$ cat src/rtl/adc_seq_sampler.sv
// ADC channel sequencer: on each divided sample tick, sweeps the enabled channels.
// For each channel it averages 2^AVG_LOG2 conversions and emits one result.
module adc_seq_sampler #(
  parameter int NUM_CH   = 4,
  parameter int CH_BASE  = 1,
  parameter int DATA_W   = 12,
  parameter int AVG_LOG2 = 2,
  parameter int DIV_W    = 16
) (
  input  logic              sys_clk,
  input  logic              reset,
  input  logic              enable,
  input  logic [NUM_CH-1:0] ch_mask,
  input  logic [DIV_W-1:0]  rate_div,
  input  logic              clear_flags,
  output logic              cmd_valid,
  output logic [4:0]        cmd_channel,
  input  logic              cmd_ready,
  input  logic              rsp_valid,
  input  logic [4:0]        rsp_channel,
  input  logic [DATA_W-1:0] rsp_data,
  output logic              out_valid,
  output logic [2:0]        out_channel,
  output logic [DATA_W-1:0] out_data,
  input  logic              out_ready,
  output logic              busy,
  output logic              overrun,
  output logic              drop,
  output logic              mismatch
);
  localparam int ACC_W = DATA_W + AVG_LOG2;
  localparam int CNT_W = AVG_LOG2 + 1;
  localparam int IDX_W = 4;
  localparam logic [CNT_W-1:0] LAST_CNT = CNT_W'((1 << AVG_LOG2) - 1);

  typedef enum logic [2:0] {IDLE, SCAN, CMD, WAIT_RSP, EMIT} state_t;

  state_t            state;
  logic [DIV_W-1:0]  div_cnt;
  logic              tick;
  logic [NUM_CH-1:0] mask_r;
  logic [IDX_W-1:0]  idx;
  logic [ACC_W-1:0]  acc;
  logic [CNT_W-1:0]  rsp_cnt;
  logic              scan_hit;
  logic [IDX_W-1:0]  scan_idx;
  logic              out_free;

  function automatic logic [DATA_W-1:0] avg_trunc(input logic [ACC_W-1:0] a);
    return a[ACC_W-1:AVG_LOG2];
  endfunction

  function automatic logic [4:0] ch_code(input logic [IDX_W-1:0] i);
    return 5'(CH_BASE) + {1'b0, i};
  endfunction

  // Sample-rate divider
  assign tick = enable && (div_cnt == rate_div);

  always_ff @(posedge sys_clk) begin
    if (reset || !enable || tick) div_cnt <= '0;
    else                          div_cnt <= div_cnt + DIV_W'(1);
  end

  // Lowest enabled channel at or above the current index, from the latched mask
  always_comb begin
    scan_hit = 1'b0;
    scan_idx = '0;
    for (int i = NUM_CH - 1; i >= 0; i--) begin
      if (mask_r[i] && (IDX_W'(i) >= idx)) begin
        scan_hit = 1'b1;
        scan_idx = IDX_W'(i);
      end
    end
  end

  assign out_free = !out_valid || out_ready;
  assign busy     = (state != IDLE);

  // Sweep sequencer; flag sets are placed after the clear so a set wins
  always_ff @(posedge sys_clk) begin
    if (reset) begin
      state       <= IDLE;
      mask_r      <= '0;
      idx         <= '0;
      acc         <= '0;
      rsp_cnt     <= '0;
      cmd_valid   <= 1'b0;
      cmd_channel <= 5'(CH_BASE);
      out_valid   <= 1'b0;
      out_channel <= '0;
      out_data    <= '0;
      overrun     <= 1'b0;
      drop        <= 1'b0;
      mismatch    <= 1'b0;
    end else begin
      if (clear_flags) begin
        overrun  <= 1'b0;
        drop     <= 1'b0;
        mismatch <= 1'b0;
      end
      if (out_valid && out_ready) out_valid <= 1'b0;
      if (tick && (state != IDLE)) overrun <= 1'b1;
      case (state)
        IDLE: begin
          if (tick && (ch_mask != '0)) begin
            mask_r <= ch_mask;
            idx    <= '0;
            state  <= SCAN;
          end
        end
        SCAN: begin
          if (scan_hit) begin
            idx         <= scan_idx;
            acc         <= '0;
            rsp_cnt     <= '0;
            cmd_valid   <= 1'b1;
            cmd_channel <= ch_code(scan_idx);
            state       <= CMD;
          end else begin
            state <= IDLE;
          end
        end
        CMD: begin
          if (cmd_ready) begin
            cmd_valid <= 1'b0;
            state     <= WAIT_RSP;
          end
        end
        WAIT_RSP: begin
          if (rsp_valid) begin
            if (rsp_channel == cmd_channel) begin
              acc     <= acc + ACC_W'(rsp_data);
              rsp_cnt <= rsp_cnt + CNT_W'(1);
              if (rsp_cnt == LAST_CNT) begin
                state <= EMIT;
              end else begin
                cmd_valid <= 1'b1;
                state     <= CMD;
              end
            end else begin
              mismatch <= 1'b1;
            end
          end
        end
        EMIT: begin
          if (out_free) begin
            out_valid   <= 1'b1;
            out_data    <= avg_trunc(acc);
            out_channel <= idx[2:0];
          end else begin
            drop <= 1'b1;
          end
          idx   <= idx + IDX_W'(1);
          state <= SCAN;
        end
        default: state <= IDLE;
      endcase
    end
  end
endmodule

$ cat config.mk
export PLATFORM = asap7
export DESIGN_NAME = adc_seq_sampler
export DESIGN_NICKNAME = d
export VERILOG_FILES = /design/src/rtl/adc_seq_sampler.sv
export SDC_FILE = /design/constraint.sdc
export NUM_CORES = 1
export LEC_CHECK = 0
export BUFFER_PORTS_ARGS = -buffer_cell BUFx2_ASAP7_75t_R
export CAP_MARGIN = 20
export CORE_MARGIN = 1
export CORE_UTILIZATION = 58
export CORNER = WC
export DETAILED_ROUTE_END_ITERATION = 10
export GPL_ROUTABILITY_DRIVEN = 0
export PLACE_DENSITY = 0.82
export REMOVE_ABC_BUFFERS = 1
export SLEW_MARGIN = 20
export SYNTH_ARGS = -nofsm -noshare
export SYNTH_HDL_FRONTEND = slang
export SYNTH_SLANG_ARGS = --single-unit
$ cat constraint.sdc
# times in ps, capacitances in fF
create_clock -name sys_clk -period 810 [get_ports sys_clk]
set_clock_uncertainty 15 [all_clocks]
set_input_delay 121.5 -clock sys_clk [delete_from_list [all_inputs] [get_ports sys_clk]]
set_output_delay 121.5 -clock sys_clk [all_outputs]
set_load 2 [all_outputs]
$ cat asap7_excerpts/config.mk
# Excerpt of asap7/config.mk
# The design's config.mk overrides what is set with ?=.
export DONT_USE_CELLS          = *x1p*_ASAP7* *xp*_ASAP7*
export DONT_USE_CELLS          += SDF* ICG*
export IO_PLACER_H             ?= M4
export IO_PLACER_V             ?= M5
export PLACE_DENSITY ?= 0.60
export MIN_ROUTING_LAYER       ?= M2
export MIN_CLK_ROUTING_LAYER   ?= M4
export MAX_ROUTING_LAYER       ?= M7
$ cat asap7_excerpts/tech.lef
# Excerpt of asap7/lef/asap7_tech_1x_201209.lef
LAYER M1
  TYPE ROUTING ;
  DIRECTION VERTICAL ;
  PITCH 0.036 ;
  WIDTH 0.018 ;
END M1
LAYER M2
  TYPE ROUTING ;
  DIRECTION HORIZONTAL ;
  WIDTH 0.018 ;
  PITCH 0.045 0.036 ;
END M2
LAYER M3
  TYPE ROUTING ;
  DIRECTION VERTICAL ;
  PITCH 0.036 ;
  WIDTH 0.018 ;
END M3
LAYER M4
  TYPE ROUTING ;
  DIRECTION HORIZONTAL ;
  PITCH 0.048 ;
  WIDTH 0.024 ;
END M4
LAYER M5
  TYPE ROUTING ;
  DIRECTION VERTICAL ;
  PITCH 0.048 ;
  WIDTH 0.024 ;
END M5
LAYER M6
  TYPE ROUTING ;
  DIRECTION HORIZONTAL ;
  PITCH 0.064 ;
  WIDTH 0.032 ;
END M6
LAYER M7
  TYPE ROUTING ;
  DIRECTION VERTICAL ;
  PITCH 0.064 ;
  WIDTH 0.032 ;
  TYPE ROUTING ;
  DIRECTION VERTICAL ;
END M7
# Excerpt of asap7/lef/asap7sc7p5t_28_R_1x_220121a.lef
SITE asap7sc7p5t
  CLASS CORE ;
  SIZE 0.054 BY 0.270 ;
END asap7sc7p5t
$ cat asap7_excerpts/setRC.tcl
# Excerpt of asap7/setRC.tcl
# Resistance in kohm and capacitance in fF, per um of wire. Final timing uses extracted values instead.
set_layer_rc -layer M2 -resistance 4.62311E-02 -capacitance 1.84542E-01
set_layer_rc -layer M3 -resistance 3.63251E-02 -capacitance 1.53955E-01
set_layer_rc -layer M4 -resistance 2.03083E-02 -capacitance 1.89434E-01
set_layer_rc -layer M5 -resistance 1.93005E-02 -capacitance 1.71593E-01
set_layer_rc -layer M6 -resistance 1.18619E-02 -capacitance 1.76146E-01
set_layer_rc -layer M7 -resistance 1.25311E-02 -capacitance 1.47030E-01
set_wire_rc -signal -resistance 3.23151E-02 -capacitance 1.73323E-01
set_wire_rc -clock -resistance 5.13971E-02 -capacitance 1.44549E-01
$ cat asap7_excerpts/cells.lib
/* Excerpt of the cell library that the flow read, with its values unchanged. Cells: for some kinds
   of gate, the type with the most total area after synthesis of run 1. It also covers part of the
   worst setup path after layout of run 1. Delay tables are given for some arcs of that path, cut to
   the rows and columns near its slews and loads. Where several tables fit an arc's edges, the
   slowest sets its delay; tables that set no delay on this path are left out. The other tables are
   samples, cut to their first index points. All files have the units and conditions of the first.
   Everything else is left out. */
/* asap7/lib/NLDM/asap7sc7p5t_SEQ_RVT_SS_nldm_220123.lib */
library (asap7sc7p5t_SEQ_RVT_SS_nldm_220123) {
  delay_model : table_lookup;
  capacitive_load_unit (1,ff);
  leakage_power_unit : "1pW";
  time_unit : "1ps";
  voltage_unit : "1V";
  input_threshold_pct_fall : 50;
  input_threshold_pct_rise : 50;
  nom_temperature : 100;
  nom_voltage : 0.63;
  output_threshold_pct_fall : 50;
  output_threshold_pct_rise : 50;
  slew_lower_threshold_pct_fall : 10;
  slew_lower_threshold_pct_rise : 10;
  slew_upper_threshold_pct_fall : 90;
  slew_upper_threshold_pct_rise : 90;
  operating_conditions (PVT_0P63V_100C) {
    process : 1;
    temperature : 100;
    voltage : 0.63;
  }
  lu_table_template (delay_template_7x7) {
    variable_1 : input_net_transition;
    variable_2 : total_output_net_capacitance;
  }
  power_lut_template (passive_power_template_7x1) {
    variable_1 : input_transition_time;
  }
  cell (DFFHQNx1_ASAP7_75t_R) {
    area : 0.2916;
    leakage_power () {
      value : 3148.24;
    }
    pin (QN) {
      direction : output;
      function : "IQN";
      timing () {
        related_pin : "CLK";
        timing_sense : non_unate;
        timing_type : rising_edge;
        cell_fall (delay_template_7x7) {
          index_1 ("40, 80, 160");
          index_2 ("2.88, 5.76");
          values ( \
            "102.591, 121.647", \
            "113.216, 132.27", \
            "128.135, 147.19" \
          );
        }
      }
    }
    pin (CLK) {
      direction : input;
      capacitance : 0.446638;
      rise_capacitance : 0.446567;
      fall_capacitance : 0.446638;
      internal_power () {
        when : "(!D * !QN)";
        fall_power (passive_power_template_7x1) {
          index_1 ("5, 10");
          values ( \
            "0.451302, 0.449199" \
          );
        }
      }
    }
    pin (D) {
      direction : input;
      capacitance : 0.524726;
      rise_capacitance : 0.524726;
      fall_capacitance : 0.518657;
    }
    ff (IQN,IQNN) {
      clocked_on : "CLK";
      next_state : "!D";
    }
  }
}
/* asap7/lib/NLDM/asap7sc7p5t_SIMPLE_RVT_SS_nldm_211120.lib.gz */
library (asap7sc7p5t_SIMPLE_RVT_SS_nldm_211120) {
  lu_table_template (delay_template_7x7_x1) {
    variable_1 : input_net_transition;
    variable_2 : total_output_net_capacitance;
  }
  cell (AND2x2_ASAP7_75t_R) {
    area : 0.08748;
    pin (Y) {
      direction : output;
      function : "(A * B)";
      timing () {
        related_pin : "B";
        timing_sense : positive_unate;
        timing_type : combinational;
        cell_rise (delay_template_7x7_x1) {
          index_1 ("10, 20");
          index_2 ("1.44, 2.88, 5.76");
          values ( \
            "29.6422, 35.3243, 45.3045", \
            "32.8624, 38.5289, 48.544" \
          );
        }
      }
    }
    pin (A) {
      direction : input;
      capacitance : 0.447496;
      rise_capacitance : 0.447496;
      fall_capacitance : 0.437154;
    }
    pin (B) {
      direction : input;
      capacitance : 0.490388;
      rise_capacitance : 0.489888;
      fall_capacitance : 0.490388;
    }
  }
  cell (NAND2x1_ASAP7_75t_R) {
    area : 0.08748;
    leakage_power () {
      value : 1019.9;
    }
    pin (Y) {
      direction : output;
      function : "(!A) + (!B)";
    }
    pin (A) {
      direction : input;
      capacitance : 0.924899;
      rise_capacitance : 0.924899;
      fall_capacitance : 0.89242;
    }
    pin (B) {
      direction : input;
      capacitance : 0.924444;
      rise_capacitance : 0.924352;
      fall_capacitance : 0.924444;
    }
  }
  cell (OR2x2_ASAP7_75t_R) {
    area : 0.08748;
    pin (Y) {
      direction : output;
      function : "(A) + (B)";
      timing () {
        related_pin : "B";
        timing_sense : positive_unate;
        timing_type : combinational;
        cell_fall (delay_template_7x7_x1) {
          index_1 ("20, 40");
          index_2 ("1.44, 2.88, 5.76");
          values ( \
            "38.7949, 44.0292, 52.6406", \
            "45.0362, 50.2291, 58.7949" \
          );
        }
      }
    }
    pin (A) {
      direction : input;
      capacitance : 0.473034;
      rise_capacitance : 0.464643;
      fall_capacitance : 0.473034;
    }
    pin (B) {
      direction : input;
      capacitance : 0.486821;
      rise_capacitance : 0.486821;
      fall_capacitance : 0.485815;
    }
  }
  cell (OR3x1_ASAP7_75t_R) {
    area : 0.08748;
    pin (Y) {
      direction : output;
      function : "(A) + (B) + (C)";
      timing () {
        related_pin : "C";
        timing_sense : positive_unate;
        timing_type : combinational;
        cell_fall (delay_template_7x7_x1) {
          index_1 ("20, 40, 80, 160");
          index_2 ("1.44, 2.88");
          values ( \
            "51.8108, 60.8392", \
            "55.4759, 64.4735", \
            "61.5917, 70.8082", \
            "70.0792, 79.7669" \
          );
        }
      }
    }
    pin (A) {
      direction : input;
      capacitance : 0.549179;
      rise_capacitance : 0.549179;
      fall_capacitance : 0.548439;
    }
    pin (B) {
      direction : input;
      capacitance : 0.510903;
      rise_capacitance : 0.504309;
      fall_capacitance : 0.510903;
    }
    pin (C) {
      direction : input;
      capacitance : 0.511424;
      rise_capacitance : 0.50249;
      fall_capacitance : 0.511424;
    }
  }
  cell (OR5x2_ASAP7_75t_R) {
    area : 0.13122;
    pin (Y) {
      direction : output;
      function : "(A) + (B) + (C) + (D) + (E)";
      timing () {
        related_pin : "C";
        timing_sense : positive_unate;
        timing_type : combinational;
        cell_fall (delay_template_7x7_x1) {
          index_1 ("20, 40, 80");
          index_2 ("1.44, 2.88, 5.76");
          values ( \
            "86.1644, 94.2956, 106.916", \
            "89.5455, 97.707, 110.305", \
            "96.1683, 104.304, 116.846" \
          );
        }
      }
    }
    pin (A) {
      direction : input;
      capacitance : 0.482378;
      rise_capacitance : 0.482378;
      fall_capacitance : 0.475361;
    }
    pin (B) {
      direction : input;
      capacitance : 0.432073;
      rise_capacitance : 0.428502;
      fall_capacitance : 0.432073;
    }
    pin (C) {
      direction : input;
      capacitance : 0.430421;
      rise_capacitance : 0.424835;
      fall_capacitance : 0.430421;
    }
    pin (D) {
      direction : input;
      capacitance : 0.432765;
      rise_capacitance : 0.425255;
      fall_capacitance : 0.432765;
    }
    pin (E) {
      direction : input;
      capacitance : 0.470521;
      rise_capacitance : 0.460639;
      fall_capacitance : 0.470521;
    }
  }
  cell (XNOR2x2_ASAP7_75t_R) {
    area : 0.16038;
    leakage_power () {
      value : 3279.96;
    }
    pin (Y) {
      direction : output;
      function : "(A * B) + (!A * !B)";
    }
    pin (A) {
      direction : input;
      capacitance : 0.902191;
      rise_capacitance : 0.901377;
      fall_capacitance : 0.902191;
    }
    pin (B) {
      direction : input;
      capacitance : 0.858791;
      rise_capacitance : 0.858791;
      fall_capacitance : 0.773648;
    }
  }
  cell (XOR2x2_ASAP7_75t_R) {
    area : 0.16038;
    pin (Y) {
      direction : output;
      function : "(A * !B) + (!A * B)";
      timing () {
        related_pin : "B";
        timing_sense : negative_unate;
        timing_type : combinational;
        when : "A";
        cell_rise (delay_template_7x7_x1) {
          index_1 ("20, 40");
          index_2 ("1.44, 2.88");
          values ( \
            "53.2917, 59.2748", \
            "59.9333, 65.8999" \
          );
        }
      }
    }
    pin (A) {
      direction : input;
      capacitance : 0.847255;
      rise_capacitance : 0.783507;
      fall_capacitance : 0.847255;
    }
    pin (B) {
      direction : input;
      capacitance : 0.901156;
      rise_capacitance : 0.901156;
      fall_capacitance : 0.893152;
    }
  }
}
Cells and area after synthesis of run 1, for the excerpt's cell types
Instances and area: DFFHQNx1 (count 67, area 19.537 µm²); NAND2x1 (count 45, area 3.937 µm²); XNOR2x2 (count 24, area 3.849 µm²); OR3x1 (count 28, area 2.449 µm²); AND2x2 (count 20, area 1.750 µm²); OR2x2 (count 12, area 1.050 µm²); XOR2x2 (count 6, area 0.962 µm²); OR5x2 (count 1, area 0.131 µm²); types not in the excerpt (33) (count 299, area 27.323 µm²); total (count 502, area 60.988 µm²).

Cell delays on the worst setup path of the routed design of run 1
Extracted parasitics: loads include the wires, and delays are computed at the effective capacitance, not at the whole load.

Path type: register -> register. Launch clock arrival: 95.5 ps.

Arcs: DFFHQNx1 (arc CLK to QN, edge in and out rise to fall, wire delay to the input 0.0 ps, input transition 53.9 ps, fanout 5, output load 4.32 fF, arc delay 115.5 ps); OR5x2 (arc C to Y, edge in and out fall to fall, wire delay to the input 0.5 ps, input transition 71.3 ps, fanout 4, output load 2.76 fF, arc delay 102.1 ps); OR3x1 (arc C to Y, edge in and out fall to fall, wire delay to the input 0.2 ps, input transition 40.2 ps, fanout 4, output load 2.69 fF, arc delay 63.2 ps); OR3x1 (arc C to Y, edge in and out fall to fall, wire delay to the input 0.1 ps, input transition 39.9 ps, fanout 4, output load 2.80 fF, arc delay 63.8 ps); OR3x1 (arc C to Y, edge in and out fall to fall, wire delay to the input 0.3 ps, input transition 40.9 ps, fanout 4, output load 2.71 fF, arc delay 63.5 ps); OR3x1 (arc C to Y, edge in and out fall to fall, wire delay to the input 0.1 ps, input transition 39.8 ps, fanout 3, output load 2.23 fF, arc delay 60.3 ps); OR2x2 (arc B to Y, edge in and out fall to fall, wire delay to the input 0.2 ps, input transition 35.7 ps, fanout 4, output load 3.29 fF, arc delay 50.0 ps); XOR2x2 (arc B to Y, edge in and out fall to rise, wire delay to the input 0.2 ps, input transition 27.6 ps, fanout 1, output load 0.65 fF, arc delay 52.5 ps); AND2x2 (arc B to Y, edge in and out rise to rise, wire delay to the input 0.1 ps, input transition 15.4 ps, fanout 1, output load 0.63 fF, arc delay 28.2 ps).

Arrival time: 696.4 ps. Data required time: 871.5 ps. Path slack: 175.1 ps.

==> results of run 1 <==
[where the power goes]
part	switching, uW	internal, uW
combinational	12.3	10.3
sequential	1.34	77.4
clock	29.8	31.0
[path summary, 6_finish.rpt]
kind	startpoint	end	slack, ps	depth (start not counted)
max	div_cnt[2]$_SDFF_PP0_	div_cnt[14]$_SDFF_PP0_	175	8
min	clear_flags	overrun$_SDFFE_PP0P_	47	3
max reg2reg	div_cnt[2]$_SDFF_PP0_	div_cnt[14]$_SDFF_PP0_	175	8
min reg2reg	cmd_channel[0]$_SDFFE_PP1P_	cmd_channel[0]$_SDFFE_PP1P_	73	1
[worst max-delay path, cell delays in order (launching register included)]
cell and delay [ps]:
DFFHQNx1 116, OR5x2 102, OR3x1 63, OR3x1 64
OR3x1 64, OR3x1 60, OR2x2 50, XOR2x2 53
AND2x2 28
[cells by family after synthesis]
kind of cell	synth area share, %
buffers and inverters	9.85
AO/OA/AOI/OAI	20.3
XOR/XNOR	7.89
AND/OR/NAND/NOR	28.5
flip-flops	32.0
adder cells (fa/ha/maj)	1.41
other	0.0717
[layout by cell type (no fill, tap or decap), types with 3 or more instances in the layout]
| master | netlist | final |
|---|---|---|
| INVx1 | 64 | 64 |
| AND4x1 | 3 | 3 |
| NAND3x1 | 4 | 4 |
| AOI22x1 | 3 | 3 |
| AO22x1 | 8 | 8 |
| OR2x2 | 12 | 12 |
| OR4x1 | 12 | 12 |
| NAND2x1 | 45 | 45 |
| AND2x2 | 20 | 20 |
| AO21x1 | 12 | 12 |
| OA211x2 | 25 | 25 |
| DFFHQNx1 | 67 | 67 |
| MAJx2 | 5 | 5 |
| NOR2x1 | 21 | 21 |
| OA21x2 | 14 | 14 |
| OR3x1 | 28 | 28 |
| AO32x1 | 8 | 8 |
| OR2x4 | 4 | 4 |
| AOI21x1 | 7 | 7 |
| BUFx2 | 44 | 78 |
| AND3x1 | 32 | 32 |
| XNOR2x2 | 24 | 24 |
| OAI22x1 | 3 | 3 |
| XOR2x2 | 6 | 6 |
| OAI21x1 | 10 | 10 |
| INVx3 | 0 | 3 |
[metal layers]
metal,vias up,part of all wire (%),track usage [%]
M5,0,3.2,3.04
M7,-,0,0
M6,0,0,0
M4,39,9.8,3.05
M2,2297,39,20.1
M1,1760,-,-
M3,240,48,18.3
[final cells by class]
cell class | count | area (um^2)
clock buffer | 12 | 1.60
clock inverter | 4 | 0.321
fill | 535 | 35.1
inverter | 64 | 2.80
multi-input combinational | 326 | 35.4
sequential | 67 | 19.5
tap | 74 | 2.16
tie | 2 | 0.0875
timing repair buffer | 68 | 4.96
[state kept, by name, summed over array words and instances, names as in the netlist]
name,flops
div_cnt,16
acc,14
out_data,12
idx,4
mask_r,4
cmd_channel,3
out_channel,3
rsp_cnt,3
state,3
cmd_valid,1
drop,1
mismatch,1
out_valid,1
overrun,1
[stage by stage]
step                      cells  area, um^2
after global routing        617        66.9
after global placement      601        64.9
after floorplan             459        57.8
final                       617        66.9
after detailed placement    601        64.9
after CTS                   617        66.9
==> results.py, run 1 <==
metrics = {
    "status": {
        "run_status": "complete, no violations",
    },
    "sta": {
        "slew_viol_final": 0,
        "fin_setup_tns_ps": 0,
        "hold_viol_final": 0,
        "clock.fmax_ghz": 1.57,
        "finalCritPeriodShare_pct": 78.4,
        "worst_pin_slew_ps": 182,
        "setup_viol": 0,
        "final.min_clock_period_ps": 635,
        "worst_slack_ps": 175,
        "relSlewSlack_pct": 43.1,
        "hold_ws_ps": 46.9,
        "rsz0062_at_grt": "false",
    },
    "drt": {
        "vias": 4336,
        "m2_length_um": 430,
        "wl_m3_um": 523,
        "routed-wl-m4_um": 107,
        "drc": 0,
        "detail-route-antenna-nets": 0,
        "via_per_inst": 7.03,
        "firstDrtPassIters": 3,
        "drt-initial-drc-count": 112,
        "drt-total-wl_um": 1100,
        "wl_per_cell_um": 1.78,
    },
    "cells_and_area": {
        "syn_to_final_growth_pct": 9.63,
        "nets": 583,
        "fin_util_pct": 65.6,
        "antenna_cells": 0,
        "layout-drive-gt1-share_pct": 37.6,
    },
    "place": {
        "io_buffers": 67,
        "hpwl_um": 831,
        "place_ws_ps": 167,
    },
    "logic_synthesis": {
        "synth_warnings": 1,
        "synth_seq_cells": 67,
        "synth_top_area_share_pct": 32.0,
        "synth_flop_cell": "DFFHQNx1",
        "synthCells": 502,
        "synth_area_um2": 61.0,
        "syn_area_per_cell_um2": 0.121,
        "synth_largest_area_cell": "DFFHQNx1",
        "seq_area_frac_synth_pct": 32.0,
        "synth.most_common_cell": "DFFHQNx1",
        "ys_top_cells_by_count": "67 x DFFHQNx1, 64 x INVx1, 45 x NAND2x1",
        "synthTopCellsByArea": "DFFHQNx1 32%, NAND2x1 6.5%, XNOR2x2 6.3%, BUFx2 5.3%, OA211x2 4.8%",
        "synth-async-reset-ratio_pct": 0,
        "ys_types": 41,
    },
    "worst_setup_path": {
        "crit_path_end_kind": "flop",
        "path_class": "flop to flop",
        "required_ps": 872,
        "cp.arrival_ps": 696,
        "start_kind": "flop",
        "crit_path_max_fanout": 5,
    },
    "power": {
        "power_uw": 163,
        "power_leakage_uw": 0.883,
        "peakVddDrop_mv": 1.54,
        "power_density_mw_per_mm2": 2440,
    },
    "floorplanning": {
        "initial_core_util_pct": 59.8,
        "die_area_um2": 150,
        "die_x_um": 12.3,
        "rows": 37,
        "coreArea_um2": 102,
        "ios": 70,
        "die_y_um": 12.3,
    },
    "job": {
        "maxCapViolCount": 0,
    },
    "clocking": {
        "clock_path_buffers": 2,
        "cts_sinks": 67,
        "clk_latency_ps": 98,
        "cts_tree": "built",
        "cts_resized": 0,
        "postCtsHoldBufs": 0,
        "htree_levels": 3,
        "numCtsBuffers": 9,
        "clk_pin_slew_worst_paths_ps": 56,
        "cts-root-buf": "BUFx2",
        "post-cts-setup-buffers": 0,
    },
    "global_route": {
        "grt_pass1_vias": 4248,
        "overflow": 0,
        "grt_pass1_wl_um": 1820,
        "grt_max_degree": 36,
        "grt.total_usage_pct": 9.13,
    },
    "worst_hold_path": {
        "hp-class": "input port to flop",
    },
}
(Power assumes the default switching activity.)
==> run 2: changes to the inputs <==
CORE_UTILIZATION = 52   (was 58)
PLACE_DENSITY = 0.78   (was 0.82)
clock period = 540 ps   (was 810 ps; I/O delays follow)
==> run 2 against run 1 <==
Net effect: cell count is 5.7% higher; critical endpoint unchanged; sequential share of layout area decreased by 0.97 points; cell area rose by 3.4%; register-to-register slack got worse by 170 ps; sequential power up 48%; non-clock buffer count rose by 32; wire length increased by 4.1%; first-iteration DRC count is 9.8% higher.
==> results.py, run 2 (synthesis results as in run 1) <==
metrics = {
    "status": {
        "run_status": "complete, no violations",
    },
    "job": {
        "maxCapViolCount": 0,
    },
    "clocking": {
        "clk_pin_slew_worst_paths_ps": 33,
        "postCtsHoldBufs": 0,
        "cts_sinks": 67,
        "numCtsBuffers": 9,
        "clk_latency_ps": 91,
        "htree_levels": 3,
        "clock_path_buffers": 2,
        "cts-root-buf": "BUFx4",
        "cts_tree": "built",
    },
    "drt": {
        "via_per_inst": 6.90,
        "wl_m3_um": 546,
        "drt-total-wl_um": 1140,
        "routed-wl-m4_um": 102,
        "firstDrtPassIters": 2,
        "detail-route-antenna-nets": 0,
        "wl_per_cell_um": 1.75,
        "drt-initial-drc-count": 123,
        "vias": 4498,
        "drc": 0,
        "m2_length_um": 450,
    },
    "floorplanning": {
        "initial_core_util_pct": 53.6,
        "coreArea_um2": 114,
        "die_area_um2": 165,
        "ios": 70,
        "die_x_um": 12.8,
        "die_y_um": 12.8,
        "rows": 39,
    },
    "sta": {
        "setup_viol": 0,
        "slew_viol_final": 0,
        "fin_setup_tns_ps": 0,
        "hold_viol_final": 0,
        "finalCritPeriodShare_pct": 99.0,
        "final.min_clock_period_ps": 535,
        "worst_pin_slew_ps": 165,
        "clock.fmax_ghz": 1.87,
        "rsz0062_at_grt": "true",
        "relSlewSlack_pct": 48.3,
    },
    "power": {
        "p_switching_uw": 60.6,
        "peakVddDrop_mv": 1.42,
        "power_frac_seq_pct": 49.5,
        "switching_share_pct": 25.6,
        "clkPwrFrac_pct": 33.6,
        "p_int_uw": 175,
        "combinationalPowerShare_pct": 16.8,
        "power_leakage_uw": 0.933,
        "power_density_mw_per_mm2": 3420,
    },
    "cells_and_area": {
        "layout-drive-gt1-share_pct": 41.1,
        "regArea_um2": 19.5,
        "largest_reg_flops": 16,
        "syn_to_final_growth_pct": 13.4,
        "layoutNonFillerInstCount": 652,
        "antenna_cells": 0,
        "regMostFlops": "div_cnt",
        "final_common_cell": "BUFx2",
        "multi_input_area_um2": 35.4,
        "fin_util_pct": 60.8,
        "top_regs": "div_cnt: 16 flops, acc: 14 flops, out_data: 12 flops",
        "nets": 615,
        "mostFrequentLayoutCells": "101 x BUFx2, 67 x DFFHQNx1, 64 x INVx1, 45 x NAND2x1, 32 x AND3x1",
        "fill_cells": 609,
    },
    "place": {
        "io_buffers": 67,
        "placedCellCount": 636,
        "hpwl_um": 890,
    },
    "global_route": {
        "gr-usage-m3_pct": 17.4,
        "grt_pass1_vias": 4342,
        "grt_max_degree": 30,
        "grt.total_usage_pct": 8.81,
        "grt_pass1_wl_um": 1920,
        "busiest_layer": "M2",
        "grt_util_m2_pct": 19.4,
        "overflow": 0,
        "grt_util_m4_pct": 3.33,
    },
    "worst_setup_path": {
        "start_kind": "flop",
        "crit_path_max_fanout": 4,
        "cp.arrival_ps": 590,
        "required_ps": 595,
        "crit_path_end_kind": "flop",
        "path_class": "flop to flop",
    },
    "worst_hold_path": {
        "hp-class": "input port to flop",
    },
}
## run 2: cell types whose count changed in the layout (fill, tap and decap cells not counted), sizes merged
| cell | previous run | this run |
|---|---|---|
| BUF | 80 | 114 |
| INV | 68 | 65 |
## run 2: power groups by stage
stage | Clock (uW) | Combinational (uW) | Sequential (uW)
after floorplan | 0 | 24.0 | 123
after global placement | 0 | 39.0 | 122
after detailed placement | 0 | 39.2 | 122
after CTS | 80.5 | 39.4 | 117
after global routing | 84.8 | 41.8 | 117
final | 79.6 | 39.9 | 117
## run 2: routing by layer
layer | part of all wire (%) | vias up
M7 | 0 | -
M6 | 0 | 0
M5 | 3.7 | 0
M4 | 8.9 | 44
M3 | 48 | 217
M2 | 39 | 2414
M1 | - | 1823
## run 2: cell type report
class	instances	area share [%]
multi-input combinational	326	51.2
sequential	67	28.2
timing repair buffer	100	10.8
inverter	64	4.05
tap	78	3.29
clock buffer	14	2.23
tie	2	0.126
clock inverter	1	0.105
## run 2: repair_timing
item                       in CTS  in global routing
gates resized for setup         0                  1
pin swaps                       1                  7
setup endpoints to repair       1                  4
setup buffers                   0                  1
## run 2: final timing paths
path                               from                endpoint  slack (ps)  cells after the start
hold / removal              clear_flags    overrun$_SDFFE_PP0P_          19                      3
hold reg to reg         drop$_SDFF_PP0_         drop$_SDFF_PP0_          85                      3
setup reg to reg  div_cnt[0]$_SDFF_PP0_  div_cnt[14]$_SDFF_PP0_           5                      8
setup / recovery  div_cnt[0]$_SDFF_PP0_  div_cnt[14]$_SDFF_PP0_           5                      8
## run 2: stage by stage
stage / area [um^2] / power, uW / setup WS (ps) / hold slack (ps)
5_1_grt: 69.2 / 244 / -7.92 / 12.3
2_1_floorplan: 57.8 / 147 / -63.3 / 57.3
3_3_place_gp: 67.5 / 161 / 2.54 / 84.7
6_report: 69.2 / 237 / 5.17 / 19.3
3_5_place_dp: 67.5 / 161 / -1.86 / 85.0
4_1_cts: 69.1 / 237 / 0.207 / 16.0
## run 2: critical path, cell delays in order (launching register included)
cell and delay, ps:
DFFHQNx1 85, OR5x2 91, OR3x1 52, OR3x1 48, OR3x1 47, OR3x1 50
OR2x2 46, XOR2x2 51, AND2x2 28
==> run 3: changes to the inputs <==
CORE_UTILIZATION = 47   (was 52)
PLACE_DENSITY = 0.72   (was 0.78)
==> run 3 against run 2 <==
Net effect: first-iteration DRC count fell by 46%; sequential share of layout area decreased by 0.22 points; global-route usage fell by 0.66 points; worst hold slack got worse by 1.1 ps; cell area rose by 0.80%; largest cell class unchanged.
==> results.py, run 3 (synthesis results as in run 1) <==
metrics = {
    "global_route": {
        "grt_pass1_vias": 4244,
        "overflow": 0,
        "grt_pass1_wl_um": 1920,
        "grt_max_degree": 21,
        "grt.total_usage_pct": 8.16,
    },
    "sta": {
        "final.min_clock_period_ps": 540,
        "clock.fmax_ghz": 1.85,
        "worst_pin_slew_ps": 168,
        "hold_viol_final": 0,
        "finalCritPeriodShare_pct": 99.9,
        "relSlewSlack_pct": 47.5,
        "setup_viol": 0,
        "slew_viol_final": 0,
        "rsz0062_at_grt": "true",
    },
    "worst_setup_path": {
        "ff2ff_setup_slack_ps": 0.5,
        "crit_path_end_kind": "flop",
        "path_class": "flop to flop",
        "cp_slowest_cell": "OR5x2",
        "cp.arrival_ps": 596,
        "crit_path_start": "div_cnt[0]$_SDFF_PP0_",
        "required_ps": 596,
        "start_kind": "flop",
        "crit_path_max_fanout": 4,
        "crit_top_cell": "OR3x1",
        "path_delay_family": "simple AND/OR/NAND/NOR gates",
        "crit-reg2reg-capture": "div_cnt[14]$_SDFF_PP0_",
        "cpPeakStageDelay_ps": 91,
        "r2r_cells": 8,
        "path_cells": "OR5x2 > OR3x1 > OR3x1 > OR3x1 > OR3x1 > OR2x2 > XOR2x2 > AND2x2",
        "path_buf_inv": 0,
        "reg2reg_from": "div_cnt[0]$_SDFF_PP0_",
    },
    "cells_and_area": {
        "syn_to_final_growth_pct": 14.3,
        "top_regs": "div_cnt: 16 flops, acc: 14 flops, out_data: 12 flops",
        "final_common_cell": "BUFx2",
        "fin_util_pct": 55.5,
        "layout-drive-gt1-share_pct": 41.3,
        "antenna_cells": 0,
        "mostFrequentLayoutCells": "102 x BUFx2, 67 x DFFHQNx1, 64 x INVx1, 45 x NAND2x1, 32 x AND3x1",
        "regMostFlops": "div_cnt",
        "nets": 616,
        "largest_reg_flops": 16,
    },
    "power": {
        "power_density_mw_per_mm2": 3630,
        "power_uw": 253,
        "power_leakage_uw": 0.943,
        "peakVddDrop_mv": 1.71,
    },
    "clocking": {
        "numCtsBuffers": 9,
        "clock_path_buffers": 2,
        "clk_pin_slew_worst_paths_ps": 35,
        "cts-root-buf": "BUFx4",
        "clk_latency_ps": 92,
        "cts_sinks": 67,
        "cts_tree": "built",
        "postCtsHoldBufs": 0,
        "htree_levels": 3,
    },
    "place": {
        "io_buffers": 67,
        "hpwl_um": 904,
    },
    "drt": {
        "wl_per_cell_um": 1.78,
        "vias": 4476,
        "detail-route-antenna-nets": 0,
        "drt-total-wl_um": 1170,
        "drt-initial-drc-count": 66,
        "via_per_inst": 6.80,
        "firstDrtPassIters": 4,
        "drc": 0,
    },
    "floorplanning": {
        "initial_core_util_pct": 48.6,
        "coreArea_um2": 126,
        "die_area_um2": 179,
        "die_y_um": 13.4,
        "rows": 41,
        "ios": 70,
        "die_x_um": 13.4,
    },
    "worst_hold_path": {
        "hp-class": "input port to flop",
        "hold_end": "overrun$_SDFFE_PP0P_",
        "holdPathStages": 3,
        "min_from": "clear_flags",
    },
    "status": {
        "run_status": "complete, no violations",
    },
    "job": {
        "maxCapViolCount": 0,
    },
}
[run 3: changes by cell type in the layout (fill, tap and decap cells not counted), sizes merged]
cell  before  now
BUF      114  115
INV       65   66
[run 3: area by class of cell]
class / instances / area (um^2)
tie cells: 2 / 0.0875
inverters: 64 / 2.80
multi-input cells: 326 / 35.4
well taps: 82 / 2.39
clock inverters: 2 / 0.146
flip-flops and latches: 67 / 19.5
clock buffers: 14 / 1.91
repair buffers: 101 / 7.44
fillers: 679 / 55.8
[run 3: stage by stage]
step	hold slack, ps	setup WS (ps)	cell area, um^2	cells	TNS [ps]
finish	18.2	0.471	69.7	658	0
detailed placement	85.2	-1.75	67.5	640	-2.88
global placement	84.2	-0.844	67.5	640	-0.844
floorplan	57.3	-63.3	57.8	459	-141
CTS	15.2	0.676	69.6	656	0
global route	13.3	-9.07	69.7	658	-12.2
[run 3: worst max-delay path by stage]
stage               cells past startpoint  slack [ps]                     end
CTS                                     8         0.7  div_cnt[14]$_SDFF_PP0_
finish                                  8         0.5  div_cnt[14]$_SDFF_PP0_
detailed placement                      9          -2    acc[13]$_SDFFE_PP0P_
global placement                        9        -0.8    acc[13]$_SDFFE_PP0P_
floorplan                               8         -63  div_cnt[14]$_SDFF_PP0_
global route                            8          -9  div_cnt[14]$_SDFF_PP0_
[run 3: report_power, final]
part	internal, uW	switching (uW)	leakage (uW)
Clock	54.0	42.6	0.0372
Sequential	117	0.397	0.169
Combinational	17.6	20.9	0.737
[run 3: per-layer routing]
layer	vias up	wire length, um	track usage, %
M7	-	0	0
M6	0	0	0
M5	0	36	3.07
M4	39	91	2.36
M3	209	554	16.0
M2	2402	486	18.5
M1	1826	-	-
[run 3: timing repair]
item                                    in CTS  in global routing
setup buffers                                0                  2
endpoints found under the setup margin       1                  3
resized for setup                            0                  1
pin swaps                                    2                  6
endpoints found under the hold margin        0                  0
[run 3: worst reg2reg max path: stages (launching register included)]
cell and delay, ps:
DFFHQNx1 86, OR5x2 91, OR3x1 52, OR3x1 51, OR3x1 48, OR3x1 50
OR2x2 46, XOR2x2 51, AND2x2 28
